## src/rtl/im_loader_pkg.sv

```systemverilog
// im_loader shared definitions.
// State encoding, field widths and defaults.
package im_loader_pkg;

    typedef enum logic [2:0] {
        S_IDLE,
        S_HDR,
        S_DATA,
        S_CSUM,
        S_DONE,
        S_ERR
    } state_t;

    localparam int BYTE_W    = 8;
    localparam int WORD_W    = 32;
    localparam int CSUM_W    = 8;
    localparam int DEPTH_DEF = 32;
    localparam int CW_DEF    = 8;

endpackage

```

## src/rtl/im_loader_if.sv

```systemverilog
// Byte-stream valid/ready link.
// master = byte source, slave = loader.
interface im_loader_if;
    import im_loader_pkg::*;

    logic              BVALID;
    logic [BYTE_W-1:0] BDATA;
    logic              BREADY;

    modport master (
        output BVALID,
        output BDATA,
        input  BREADY
    );

    modport slave (
        input  BVALID,
        input  BDATA,
        output BREADY
    );

endinterface

```

## src/rtl/im_loader_byte_packer.sv

```systemverilog
// 8->32 big-endian word assembler.
// word/word_valid are valid in the cycle of the 4th byte.
module byte_packer
    import im_loader_pkg::*;
(
    input  logic              CLK,
    input  logic              RST_N,
    input  logic              clr,
    input  logic              load,
    input  logic [BYTE_W-1:0] din,
    output logic [WORD_W-1:0] word,
    output logic              word_valid
);

    logic [1:0]               cnt;
    logic [WORD_W-BYTE_W-1:0] sr;

    // shift in accepted bytes, MSB first, and count position in the word
    always_ff @(posedge CLK) begin
        if (!RST_N || clr) begin
            cnt <= '0;
            sr  <= '0;
        end else if (load) begin
            cnt <= cnt + 2'd1;
            sr  <= {sr[WORD_W-2*BYTE_W-1:0], din};
        end
    end

    assign word       = {sr, din};
    assign word_valid = load && (cnt == 2'd3);

endmodule

```

## src/rtl/im_loader.sv

```systemverilog
// Boot-time IMEM loader: byte frame -> IMEM writes.
// Holds the CPU while loading; reports done or error.
module im_loader
    import im_loader_pkg::*;
#(
    parameter int DEPTH = DEPTH_DEF,
    parameter int CW    = CW_DEF
) (
    input  logic              CLK,
    input  logic              RST_N,
    input  logic              START,
    im_loader_if.slave        bs,
    output logic              IMWE,
    output logic [WORD_W-1:0] IMWA,
    output logic [WORD_W-1:0] IMWD,
    output logic              CPU_HOLD,
    output logic              LOAD_DONE,
    output logic              LOAD_ERR
);

    state_t              state;
    state_t              state_nx;
    logic [CW-1:0]       n_words;
    logic [CW-1:0]       wcnt;
    logic [CSUM_W-1:0]   csum;
    logic [CW-1:0]       hdr_n;
    logic                acc;
    logic                start_acc;
    logic                data_acc;
    logic                last_word;
    logic [WORD_W-1:0]   word;
    logic                word_valid;

    assign acc       = bs.BVALID && bs.BREADY;
    assign start_acc = (state == S_IDLE) && START;
    assign data_acc  = acc && (state == S_DATA);
    assign hdr_n     = CW'(bs.BDATA);
    assign last_word = (wcnt == n_words - 1'b1);

    byte_packer u_pack (
        .CLK        (CLK),
        .RST_N      (RST_N),
        .clr        (start_acc),
        .load       (data_acc),
        .din        (bs.BDATA),
        .word       (word),
        .word_valid (word_valid)
    );

    // state register
    always_ff @(posedge CLK) begin
        if (!RST_N) state <= S_IDLE;
        else        state <= state_nx;
    end

    // next-state logic
    always_comb begin
        state_nx = state;
        unique case (state)
            S_IDLE: if (START) state_nx = S_HDR;
            S_HDR: begin
                if (acc) begin
                    if (hdr_n > CW'(DEPTH)) state_nx = S_ERR;
                    else if (hdr_n == '0)   state_nx = S_CSUM;
                    else                    state_nx = S_DATA;
                end
            end
            S_DATA: if (word_valid && last_word) state_nx = S_CSUM;
            S_CSUM: begin
                if (acc) begin
                    if (bs.BDATA == csum) state_nx = S_DONE;
                    else                  state_nx = S_ERR;
                end
            end
            S_DONE:  state_nx = S_IDLE;
            S_ERR:   state_nx = S_IDLE;
            default: state_nx = S_IDLE;
        endcase
    end

    // state-decoded outputs
    always_comb begin
        bs.BREADY = 1'b0;
        CPU_HOLD  = 1'b1;
        LOAD_DONE = 1'b0;
        unique case (state)
            S_IDLE: CPU_HOLD  = 1'b0;
            S_HDR:  bs.BREADY = 1'b1;
            S_DATA: bs.BREADY = 1'b1;
            S_CSUM: bs.BREADY = 1'b1;
            S_DONE: LOAD_DONE = 1'b1;
            S_ERR:  LOAD_DONE = 1'b0;
            default: CPU_HOLD = 1'b1;
        endcase
    end

    // frame bookkeeping: header count, word index, running XOR
    always_ff @(posedge CLK) begin
        if (!RST_N) begin
            n_words <= '0;
            wcnt    <= '0;
            csum    <= '0;
        end else begin
            if (start_acc) begin
                wcnt <= '0;
                csum <= '0;
            end
            if (acc && state == S_HDR) n_words <= hdr_n;
            if (data_acc)              csum    <= csum ^ bs.BDATA;
            if (word_valid)            wcnt    <= wcnt + 1'b1;
        end
    end

    // registered IMEM write port; address/data hold between writes
    always_ff @(posedge CLK) begin
        if (!RST_N) begin
            IMWE <= 1'b0;
            IMWA <= '0;
            IMWD <= '0;
        end else begin
            IMWE <= word_valid;
            if (word_valid) begin
                IMWA <= WORD_W'(wcnt);
                IMWD <= word;
            end
        end
    end

    // sticky error flag, cleared when a new load is armed
    always_ff @(posedge CLK) begin
        if (!RST_N)           LOAD_ERR <= 1'b0;
        else if (start_acc)   LOAD_ERR <= 1'b0;
        else if (state == S_ERR) LOAD_ERR <= 1'b1;
    end

endmodule

```

## src/flat_wrapper.sv

```systemverilog
// flat-port wrapper written by rule: the top's interface ports become plain ports
module im_loader_flat import im_loader_pkg::*;
#(
    parameter int DEPTH = DEPTH_DEF,
    parameter int CW    = CW_DEF
)
  (CLK, RST_N, START, IMWE, IMWA, IMWD, CPU_HOLD, LOAD_DONE, LOAD_ERR, bs_BVALID, bs_BDATA, bs_BREADY);
  im_loader_if bs_i ();
  input  logic CLK;
  input  logic RST_N;
  input  logic START;
  output logic IMWE;
  output logic [WORD_W-1:0] IMWA;
  output logic [WORD_W-1:0] IMWD;
  output logic CPU_HOLD;
  output logic LOAD_DONE;
  output logic LOAD_ERR;
  input wire logic [$bits(bs_i.BVALID)-1:0] bs_BVALID;
  input wire logic [$bits(bs_i.BDATA)-1:0] bs_BDATA;
  output wire logic [$bits(bs_i.BREADY)-1:0] bs_BREADY;
  assign bs_i.BVALID = bs_BVALID;
  assign bs_i.BDATA = bs_BDATA;
  assign bs_BREADY = bs_i.BREADY;
  im_loader #(.DEPTH(DEPTH), .CW(CW)) u_core (.CLK(CLK), .RST_N(RST_N), .START(START), .bs(bs_i), .IMWE(IMWE), .IMWA(IMWA), .IMWD(IMWD), .CPU_HOLD(CPU_HOLD), .LOAD_DONE(LOAD_DONE), .LOAD_ERR(LOAD_ERR));
endmodule
```

## config.mk

```make
export PLATFORM = asap7
export DESIGN_NAME = im_loader_flat
export DESIGN_NICKNAME = d
export VERILOG_FILES = /design/src/rtl/im_loader_pkg.sv /design/src/rtl/im_loader_if.sv /design/src/rtl/im_loader_byte_packer.sv /design/src/rtl/im_loader.sv /design/src/flat_wrapper.sv
export SDC_FILE = /design/constraint.sdc
export NUM_CORES = 1
export LEC_CHECK = 0
export ABC_AREA = 1
export BUFFER_PORTS_ARGS = -buffer_cell BUFx3_ASAP7_75t_R
export CAP_MARGIN = 30
export CORE_MARGIN = 1
export CORE_UTILIZATION = 35
export CORNER = TC
export DETAILED_ROUTE_END_ITERATION = 10
export MAX_ROUTING_LAYER = M5
export PLACE_DENSITY_LB_ADDON = 0.05
export SETUP_SLACK_MARGIN = 2.0
export SLEW_MARGIN = 25
export SYNTH_ARGS = -nofsm -noshare
export SYNTH_HDL_FRONTEND = slang
export SYNTH_HIERARCHICAL = 1
export SYNTH_MINIMUM_KEEP_SIZE = 0
export SYNTH_SLANG_ARGS = --single-unit
```

## constraint.sdc

```tcl
# times in ps, capacitances in fF
create_clock -name CLK -period 330 [get_ports CLK]
set_input_delay 49.5 -clock CLK [delete_from_list [all_inputs] [get_ports CLK]]
set_output_delay 49.5 -clock CLK [all_outputs]
set_load 1 [all_outputs]
```

# Word-level counts from Yosys, hierarchy flattened
# Index checks and enable logic that the tools add are counted.
# word_totals
register_bits,95
output_inout_bits,69
wordCells,57
# classes
n_addsub,3
magnitude_cmp,1
n_eq_ne,12
n_mux,14
n_bitwise,2
reduce_logical,15
# ops
operator,count
$mux W8,3
$eq A8 B8 Y1,2
$mux W3,5
$pmux W3 S4,1
$add A8 B1 Y8 const B,1
$gt A8 B6 Y1 const B,1
$logic_not A8 Y1,1
$sub A8 B1 Y8 const B,1
$xor A8 B8 Y8,1
$eq A3 B2 Y1 const B,2
$eq A3 B3 Y1 const B,2
$logic_and A1 B1 Y1,6
$mux W1,5
$ne A2 B1 Y1 const B,2
$ne A2 B2 Y1 const B,2
$reduce_and A4 Y1,1
$reduce_bool A2 Y1,2
$eq A3 B1 Y1 const B,1
$logic_not A3 Y1,1
$reduce_or A3 Y1,1
$add A2 B1 Y2 const B,1
$eq A2 B2 Y1 const B,1
$reduce_or A2 Y1,1
$logic_not A1 Y1,1
2 further kinds,2

# Depth between registers and ports, before layout
# Gate-level depths: netlist of the first run.
# depth
word_depth,9
depth_mapped,15

# Hierarchy
# The synthesis of the first run kept the hierarchy.
# by_module_without_submodules
module,n_inst,cells_each,area_each_um2,seq_area_each_um2
im_loader,1,412,50.709,20.120
byte_packer,1,148,17.992,7.582

# Least setup slack after synthesis of the first run
# Ideal clock, no wire load.
# synth_timing
path_kind,register to register
start,reg u_core.state[1]
end,reg u_core.state[2]
setup_ps,20.5
arrival_ps,358.1
slack_ps,-48.6
stages_incl_launch_ff,15
path_buffers,2
period_less_slack_ps,378.6
cell_sequence,DFFHQNx1 > INVx1 > AND3x1 > AND2x2 > BUFx12f > NAND2x1 > NOR2x1 > BUFx2 > INVx1 > NOR2x1 > AOI22x1 > NOR2x1 > NAND3x1 > OAI21x1 > AND4x2
# synth_between
elab_chain_cells,9
word_cells_on_any_way,16
classes_between,7 x eq/ne; 2 x mux; 7 x reduce/logical
# synth_lines
element,line,text
"start, declared",im_loader.sv:21,state_t state;
"start signal, assigned",im_loader.sv:53,else state <= state_nx;
"$eq A3 B2 Y1, or another cell as far along",im_loader.sv:86,unique case (state)
$reduce_or A3 Y1 (no source line),n/a,
$mux W1,im_loader.sv:86,
$logic_and A1 B1 Y1,im_loader.sv:34,assign acc = bs.BVALID && bs.BREADY;
$logic_and A1 B1 Y1 (*),im_loader.sv:36,assign data_acc = acc && (state == S_DATA);
via u_core.data_acc,im_loader.sv:29,logic data_acc;
$logic_and A1 B1 Y1 (*),im_loader_byte_packer.sv:30,assign word_valid = load && (cnt == 2'd3);
via u_core.word_valid,im_loader.sv:32,logic word_valid;
$logic_and A1 B1 Y1 (*),im_loader.sv:68,S_DATA: if (word_valid && last_word) state_nx = S_CSUM;
$ne A2 B2 Y1 (no source line) (*),n/a,
$reduce_and A4 Y1 (no source line) (*),n/a,
# Mark *: on every way through the listed nets, which the timed path passes. The rest lies on a longest branch.
# A chain may end at the register's enable or synchronous reset.

# Final worst setup path of the first run
# layout_timing
start,reg u_core.state[1]
end,reg u_core.csum[2]
# layout_between
elab_chain_cells,6
word_cells_on_any_way,11
classes_between,3 x eq/ne; 2 x mux; 6 x reduce/logical
# layout_lines
element,line,text
"$eq A3 B2 Y1, or another cell as far along",im_loader.sv:86,
$reduce_or A3 Y1 (no source line),n/a,
$mux W1,im_loader.sv:86,
$logic_and A1 B1 Y1,im_loader.sv:34,
$logic_and A1 B1 Y1 (*),im_loader.sv:36,
via u_core.data_acc,im_loader.sv:29,
$mux W8 / $reduce_bool A2 Y1 (equally long branches),n/a,
"end signal, assigned",im_loader.sv:109,if (data_acc) csum <= csum ^ bs.BDATA;
"end, declared",im_loader.sv:25,logic [CSUM_W-1:0] csum;
# Marks and branches as above.

==> results.json, run 1 <==
{
  "tightest_slew_ps": 125.8,
  "final_util_pct": 39.65,
  "rr_startpoint": "u_core/state[1]",
  "clock_path_buffers": 2,
  "gp_congestion": 0.5633,
  "io_pins": 81,
  "yosysWarnings": 34,
  "final_area_sq_um": 76.06,
  "clkPwrFrac_pct": 23.7,
  "min_period_over_period_pct": 95.67,
  "groute.usage.overall_pct": 8.026,
  "dieArea_sq_um": 256.3,
  "core_region_area_sq_um": 191.8,
  "synth_flop_cell": "DFFHQNx1",
  "grt_max_degree": 40,
  "cts_tree": "done",
  "cp_max_fo": 34,
  "wl_per_cell_um": 1.811,
  "switching_share_pct": 33.30,
  "initial_utilization_pct": 35.81,
  "final_cell_mix": "100 x INVx1, 95 x DFFHQNx1, 81 x OA21x2, 64 x BUFx3, 49 x NAND2x1",
  "core.rowCount": 51,
  "die_width_um": 16.01,
  "drt_iter0_drc": 38,
  "grt_overflow": 0,
  "seqPwrFrac_pct": 42.1,
  "wl_m3_um": 598,
  "async_flop_share_pct": 0,
  "cap_violations": 0,
  "drt-m2-wl_um": 583,
  "final_cells": 708,
  "rr_endpoint": "u_core/csum[2]",
  "highest_layer": "M5",
  "clk_pin_slew_ps": 29,
  "clock_skew_ps": 4.146,
  "status": "finished, final reports clean",
  "postCtsSetupBuffers": 0,
  "yosysSeqAreaShare_pct": 40.32,
  "p_sw_mw": 0.3301,
  "synth_top_area_share_pct": 40.32,
  "synth.distinct_cells": 35,
  "ctsHoldBuffers": 0,
  "relSlewSlack_pct": 60.70,
  "min_from": "bs_BDATA[0]",
  "vias_per_cell": 6.056,
  "ctsResizeCount": 0,
  "grt_pass1_vias": 4147,
  "yosys.area.top_type": "DFFHQNx1",
  "insertion_delay_ps": 66,
  "synth_area_per_cell_sq_um": 0.1227,
  "yosys-top-cells-area": "DFFHQNx1 40%, OA21x2 12%, INVx1 6.5%, NAND2x1 6.4%, BUFx2 5.6%",
  "worst-setup-path-type": "reg2reg",
  "area_delta_synth_final_pct": 10.72,
  "hold_ws_ps": 8.074,
  "htreeDepth": 3,
  "r2r_slack_ps": 14,
  "drt_first_pass_iters": 2,
  "critPathRequiredTime_ps": 395,
  "r2r_cells": 7,
  "drive_gt1_share_pct": 39.93,
  "wirelength_mm": 1.282,
  "final-setup-viol-count": 0,
  "power_density_mw_per_mm2": 13030,
  "hold_end": "u_core/IMWD[0]",
  "port_buffers": 56,
  "place_hpwl_um": 881.8,
  "p_int_mw": 0.6612,
  "antenna_left": 0,
  "antennaDiodeCount": 0,
  "startpoint_type": "flop",
  "grt_pass1_wl_mm": 2.046,
  "syn_inst": 560,
  "pwr-share-comb_pct": 34.2,
  "rsz0062_at_grt": "false",
  "whs_path_depth": 2,
  "final-hold-violation-count": 0,
  "ys_ff_latch": 95,
  "synth_area_sq_um": 68.70,
  "wl_m4_um": 52,
  "final_nets": 613,
  "num_vias": 4288,
  "endpoint_kind": "flop",
  "min_period_ps": 315.7,
  "slew_violations": 0,
  "max_freq_mhz": 3168,
  "layout_commonest_cell": "INVx1",
  "die_h_um": 16.01,
  "placed_cells": 692,
  "hold_path_class": "in2reg",
  "place_area_sq_um": 73.80,
  "clkSinkCount": 95,
  "leakagePower_nw": 76.93,
  "remaining_drc_errors": 0,
  "setup_tns_ps": 0,
  "cts_buffers": 9,
  "root_buffer": "BUFx4",
  "crit_arrival_ps": 380,
  "ir_drop_mv": 2.608
}
metrics by stage:
stage	setup slack, ps	total power [mW]
CTS	9.751	0.9991
detailed placement	14.30	0.7725
global route	3.903	1.028
floorplan	-21.79	0.7401
global placement	18.84	0.7736
finish	14.29	0.9914
flip-flops by register name (all words and copies together), names as in the netlist:
signal,cells
u_core/wcnt,8
u_core/n_words,8
u_core/IMWA,8
u_core/u_pack/cnt,2
u_core/u_pack/sr,24
u_core/state,3
u_core/LOAD_ERR,1
u_core/IMWD,32
u_core/IMWE,1
u_core/csum,8
critical path: stages, from the launching register on:
cell,delay (ps)
DFFHQNx1,60
INVx2,13
AND3x1,30
AND2x4,24
BUFx3,61
NOR2x1,53
AO32x1,46
AND2x2,20
synth_stat cells (2+ instances only):
library cell,number
XOR2x2,7
AND3x1,16
INVx1,102
AO32x1,9
NAND2x1,50
OR3x1,7
BUFx6f,3
DFFHQNx1,95
BUFx12f,2
OAI21x1,10
XOR2x1,3
OA21x2,81
BUFx2,53
AND3x2,10
AO21x1,10
NOR2x1,26
OA211x2,13
NAND3x1,6
AOI21x1,5
NAND2x2,5
AND2x2,25
XNOR2x2,8
OR4x1,2
power by group through the flow:
stage	combinational, mW	clock [mW]	sequential, mW
6_report	0.339	0.235	0.417
4_1_cts	0.341	0.240	0.418
2_1_floorplan	0.307	0	0.433
5_1_grt	0.358	0.250	0.420
3_3_place_gp	0.340	0	0.433
3_5_place_dp	0.339	0	0.434
kinds of logic after synthesis:
group,Yosys count,synth area share (%)
flops,95,40.32
other cells,1,0.06367
compound gates,130,19.99
simple gates,153,21.41
xor+xnor,18,4.266
buf+inv,163,13.94
routing by layer:
layer,track usage (%),up-vias
M7,-,-
M6,-,0
M5,2.103,0
M4,1.799,61
M3,11.96,143
M2,14.26,2303
M1,-,1781
worst max-delay path by stage:
stage / from / to / depth (start not counted)
after floorplan: u_core/state[1] / u_core/state[2] / 13
after global placement: u_core/state[1] / u_core/wcnt[7] / 11
after global routing: u_core/state[1] / u_core/csum[3] / 7
after detailed placement: u_core/state[1] / u_core/wcnt[7] / 11
final: u_core/state[1] / u_core/csum[2] / 7
after CTS: u_core/state[1] / u_core/wcnt[7] / 11
layout make-up:
| class | instances | area (sq um) |
|---|---|---|
| clock buffers | 16 | 2.143 |
| tie cells | 24 | 1.050 |
| flip-flops and latches | 95 | 27.70 |
| fillers | 985 | 115.8 |
| well taps | 102 | 2.974 |
| multi-input cells | 301 | 31.55 |
| repair buffers | 66 | 5.949 |
| inverters | 104 | 4.695 |
No activity file was read; power rests on OpenSTA's default activity.
==> inputs of run 2 (changes only) <==
--- a/config.mk
+++ b/config.mk
@@ -6,12 +6,12 @@
 export NUM_CORES = 1
 export LEC_CHECK = 0
 export ABC_AREA = 1
-export BUFFER_PORTS_ARGS = -buffer_cell BUFx3_ASAP7_75t_R
 export CAP_MARGIN = 30
 export CORE_MARGIN = 1
 export CORE_UTILIZATION = 35
 export CORNER = TC
 export DETAILED_ROUTE_END_ITERATION = 10
+export DONT_BUFFER_PORTS = 1
 export MAX_ROUTING_LAYER = M5
 export PLACE_DENSITY_LB_ADDON = 0.05
 export SETUP_SLACK_MARGIN = 2.0
==> run 2 against run 1 <==
Effect of this change: core utilization fell by 2.1 points; first-iteration DRC count fell by 7.9%; register-to-register slack barely moved; design area fell by 5.3%.
==> results.json, run 2 (synthesis results as in run 1) <==
{
  "status": "finished, final reports clean",
  "grt_pass1_vias": 4090,
  "groute.usage.overall_pct": 8.453,
  "layout.area.seq_sq_um": 27.70,
  "area_delta_synth_final_pct": 4.860,
  "core_region_area_sq_um": 191.8,
  "dieArea_sq_um": 256.3,
  "drt_first_pass_iters": 4,
  "rsz0062_at_grt": "false",
  "min_period_over_period_pct": 95.96,
  "slew_violations": 0,
  "cap_violations": 0,
  "place_area_sq_um": 68.76,
  "gp_congestion": 0.5575,
  "postCtsSetupBuffers": 0,
  "layout_commonest_cell": "INVx1",
  "die_width_um": 16.01,
  "cts_buffers": 9,
  "grt_pass1_wl_mm": 2.110,
  "remaining_drc_errors": 0,
  "cts_tree": "done",
  "ir_drop_mv": 2.595,
  "n_fill_cell": 1032,
  "endpoint_kind": "flop",
  "wirelength_mm": 1.351,
  "final_cell_mix": "100 x INVx1, 95 x DFFHQNx1, 81 x OA21x2, 49 x NAND2x1, 26 x NOR2x1",
  "setup_ws_ps": 13.32,
  "die_h_um": 16.01,
  "initial_utilization_pct": 35.81,
  "largest_reg_flops": 32,
  "antenna_left": 0,
  "port_buffers": 0,
  "worst-setup-path-type": "reg2reg",
  "leakagePower_nw": 67.20,
  "crit_arrival_ps": 382,
  "clkSinkCount": 95,
  "root_buffer": "BUFx4",
  "final_area_sq_um": 72.04,
  "setup_tns_ps": 0,
  "min_period_ps": 316.7,
  "largest_register": "u_core/IMWD",
  "hold_path_class": "in2reg",
  "core.rowCount": 51,
  "final-hold-violation-count": 0,
  "max_freq_mhz": 3158,
  "final_nets": 573,
  "antennaDiodeCount": 0,
  "final-setup-viol-count": 0,
  "tightest_slew_ps": 140.1,
  "insertion_delay_ps": 67,
  "drive_gt1_share_pct": 35.51,
  "io_pins": 81,
  "clock_path_buffers": 2,
  "p_total_mw": 0.9535,
  "clock_skew_ps": 4.465,
  "relSlewSlack_pct": 56.21,
  "reg_top3": "u_core/IMWD (32), u_core/u_pack/sr (24)",
  "num_vias": 4134,
  "drt_iter0_drc": 35,
  "htreeDepth": 3,
  "power_density_mw_per_mm2": 13240,
  "place_hpwl_um": 865.5,
  "cp_max_fo": 34,
  "clk_pin_slew_ps": 28,
  "multi_input_area_sq_um": 31.49,
  "pre_cts_ws_ps": 19.52,
  "critPathRequiredTime_ps": 395,
  "grt_max_degree": 38,
  "grt_overflow": 0,
  "startpoint_type": "flop",
  "vias_per_cell": 6.189,
  "wl_per_cell_um": 2.022
}
## run 2: cell count changes in the layout (fill, tap and decap cells not counted)
cell          change
BUFx4f            -2
BUFx10            -3
CKINVDCx5p33      +1
INVx3             +5
NOR2x2            -1
NOR2x1            +1
BUFx3            -56
BUFx2            +15
## run 2: worst max-delay path: stages, from the launching register on
cell and delay (ps):
DFFHQNx1 61, INVx2 13, AND3x1 30, AND2x4 24, BUFx3 60, NOR2x1 53
AO32x1 47, AND2x2 20
## run 2: what timing repair did
item                                   4_1_cts  5_1_grt
hold buffers                                11        6
endpoints found under the hold margin       46       11
resized for setup                            0        0
## run 2: area by class of cell
cell class	instances	area share, %
timing repair buffer	26	2.894
multi-input combinational	301	43.72
tie	24	1.457
sequential	95	38.45
clock buffer	10	1.882
tap	102	4.129
clock inverter	6	0.9512
inverter	104	6.517
## run 2: path summary, 6_finish.rpt
path,slack (ps),depth (start not counted),startpoint,end
worst min register to register,65,2,u_core/u_pack/sr[22],u_core/u_pack/sr[22]
worst max register to register,13,7,u_core/state[1],u_core/csum[6]
worst max-delay path,13,7,u_core/state[1],u_core/csum[6]
worst min-delay path,5,2,RST_N,u_core/state[0]
## run 2: routing by layer
metal | track usage (%) | up-vias | wire length (um) | part of all wire (%)
M1 | - | 1701 | - | -
M2 | 14.81 | 2213 | 594 | 44
M3 | 13.03 | 159 | 632 | 47
M4 | 1.527 | 61 | 69 | 5.1
M5 | 2.245 | 0 | 55 | 4.1
M6 | - | 0 | 0 | 0
M7 | - | - | 0 | 0
## run 2: through the flow
step	hold slack (ps)	instances	utilization, %
after floorplan	63.16	583	-
after global placement	60.07	635	35.84
after detailed placement	59.06	635	35.84
after CTS	0.1208	662	37.32
after global routing	0.2949	668	37.55
final	4.530	668	37.55
## run 2: where the power goes
group | switching, mW | internal [mW]
logic | 0.181 | 0.144
registers | 0.0297 | 0.387
clock network | 0.123 | 0.0880
==> inputs of run 3 (changes only) <==
--- a/config.mk
+++ b/config.mk
@@ -7,8 +7,9 @@
 export LEC_CHECK = 0
 export ABC_AREA = 1
 export CAP_MARGIN = 30
+export CORE_ASPECT_RATIO = 0.5
 export CORE_MARGIN = 1
-export CORE_UTILIZATION = 35
+export CORE_UTILIZATION = 45
 export CORNER = TC
 export DETAILED_ROUTE_END_ITERATION = 10
 export DONT_BUFFER_PORTS = 1
==> run 3 against run 2 <==
Effect of this change: via count up 0.41%; design area down 2.0%; clock skew up 0.23 ps; flip-flop and latch count unchanged; fmax rose by 0.82%; register-to-register slack improved by 3 ps; first-iteration DRC count grew 57%; setup slack better by 2.6 ps; critical path depth increased by 3; global-route usage increased by 1.5 points; core utilization up 9.3 points; cell count is 6.0% lower; critical endpoint is now u_core/wcnt[6].
==> results.json, run 3 (synthesis results as in run 1) <==
{
  "status": "finished, final reports clean",
  "whs_path_depth": 2,
  "remaining_drc_errors": 0,
  "final_nets": 572,
  "seqPwrFrac_pct": 44.9,
  "n_fill_cell": 801,
  "core_region_area_sq_um": 150.7,
  "die_width_um": 19.47,
  "final-hold-violation-count": 0,
  "drive_gt1_share_pct": 35.46,
  "cts_tree": "done",
  "vias_per_cell": 6.610,
  "core.rowCount": 32,
  "root_buffer": "BUFx4",
  "min_period_ps": 314.1,
  "cp_max_fo": 46,
  "insertion_delay_ps": 66,
  "crit_arrival_ps": 379,
  "io_pins": 81,
  "reg_top3": "u_core/IMWD (32), u_core/u_pack/sr (24)",
  "cts_buffers": 9,
  "multi_input_area_sq_um": 31.55,
  "final_cell_mix": "100 x INVx1, 95 x DFFHQNx1, 81 x OA21x2, 49 x NAND2x1, 25 x NOR2x1",
  "gp_congestion": 0.5525,
  "hold_end": "u_core/IMWA[5]",
  "num_vias": 4151,
  "clock_path_buffers": 2,
  "postCtsSetupBuffers": 0,
  "min_from": "RST_N",
  "ir_drop_mv": 3.204,
  "grt_max_degree": 47,
  "grt_pass1_wl_mm": 1.989,
  "initial_utilization_pct": 45.59,
  "layout_commonest_cell": "INVx1",
  "drt_first_pass_iters": 3,
  "cap_violations": 0,
  "tightest_slew_ps": 157.2,
  "setup_ws_ps": 15.89,
  "r2r_slack_ps": 16,
  "port_buffers": 0,
  "power_density_mw_per_mm2": 13130,
  "area_delta_synth_final_pct": 2.780,
  "leakagePower_nw": 66.82,
  "worst-setup-path-type": "reg2reg",
  "relSlewSlack_pct": 50.87,
  "clkSinkCount": 95,
  "htreeDepth": 3,
  "final_area_sq_um": 70.61,
  "hold_path_class": "in2reg",
  "wirelength_mm": 1.296,
  "grt_pass1_vias": 3831,
  "place_hpwl_um": 804.7,
  "antenna_left": 0,
  "largest_reg_flops": 32,
  "wl_per_cell_um": 2.064,
  "layout.area.seq_sq_um": 27.70,
  "p_int_mw": 0.5925,
  "groute.usage.overall_pct": 9.988,
  "die_h_um": 10.74,
  "min_period_over_period_pct": 95.19,
  "slew_violations": 0,
  "rsz0062_at_grt": "false",
  "place_area_sq_um": 67.71,
  "drt_iter0_drc": 55,
  "final_util_pct": 46.86,
  "antennaDiodeCount": 0,
  "clkPwrFrac_pct": 19.7,
  "switching_share_pct": 36.07,
  "rr_startpoint": "u_core/state[1]",
  "pre_cts_ws_ps": 10.53,
  "clock_skew_ps": 4.695,
  "grt_overflow": 0,
  "critPathRequiredTime_ps": 395,
  "dieArea_sq_um": 209.1,
  "final-setup-viol-count": 0,
  "startpoint_type": "flop",
  "endpoint_kind": "flop",
  "r2r_cells": 10,
  "clk_pin_slew_ps": 29,
  "max_freq_mhz": 3184,
  "p_sw_mw": 0.3344,
  "rr_endpoint": "u_core/wcnt[6]",
  "largest_register": "u_core/IMWD",
  "pwr-share-comb_pct": 35.4
}
==> run 3: worst max-delay path by stage <==
stage                         start         endpoint  slack (ps)
global placement    u_core/state[1]   u_core/wcnt[6]          13
floorplan           u_core/state[1]  u_core/state[2]         -22
global route        u_core/state[1]   u_core/wcnt[6]           5
detailed placement  u_core/state[1]   u_core/wcnt[6]          11
finish              u_core/state[1]   u_core/wcnt[6]          16
CTS                 u_core/state[1]   u_core/wcnt[6]           6
==> run 3: critical path: stages, from the launching register on <==
cell	delay [ps]
DFFHQNx1	61
INVx2	13
AND3x1	29
AND2x4	24
NAND2x2	12
NOR2x1	25
BUFx6f	44
NOR2x2	27
AO21x1	32
AO21x1	24
AND2x2	19
==> run 3: area by class of cell <==
| cell class | instances | share of cell area, % |
|---|---|---|
| multi-input combinational | 301 | 44.68 |
| sequential | 95 | 39.23 |
| inverter | 104 | 6.649 |
| timing repair buffer | 25 | 2.932 |
| tap | 64 | 2.643 |
| tie | 24 | 1.487 |
| clock buffer | 9 | 1.301 |
| clock inverter | 6 | 1.074 |
==> run 3: power groups by stage <==
stage          logic [mW]  clock network (mW)  registers, mW
3_5_place_dp        0.319                   0          0.432
6_report            0.328               0.183          0.416
2_1_floorplan       0.307                   0          0.433
3_3_place_gp        0.319                   0          0.432
5_1_grt             0.346               0.195          0.418
4_1_cts             0.328               0.187          0.416
==> run 3: metrics by stage <==
stage | hold slack (ps) | setup TNS (ps) | std cells | power, mW
floorplan | 63.16 | -57.83 | 583 | 0.7401
global placement | 60.77 | 0 | 597 | 0.7517
detailed placement | 59.84 | 0 | 597 | 0.7511
CTS | 0.2537 | 0 | 626 | 0.9311
global route | 0.2555 | 0 | 628 | 0.9591
finish | 2.809 | 0 | 628 | 0.9270
==> run 3: timing repair <==
action	4_1_cts	5_1_grt
gates resized for setup	0	1
endpoints found under the setup margin	0	4
hold buffers	14	2
hold endpoints to repair	51	6
==> run 3: per-layer routing <==
layer | track usage [%] | wire length [um] | up-vias
M7 | - | 0 | -
M6 | - | 0 | 0
M5 | 1.591 | 43 | 0
M4 | 3.255 | 96 | 50
M3 | 13.91 | 555 | 165
M2 | 18.69 | 600 | 2239
M1 | - | - | 1697
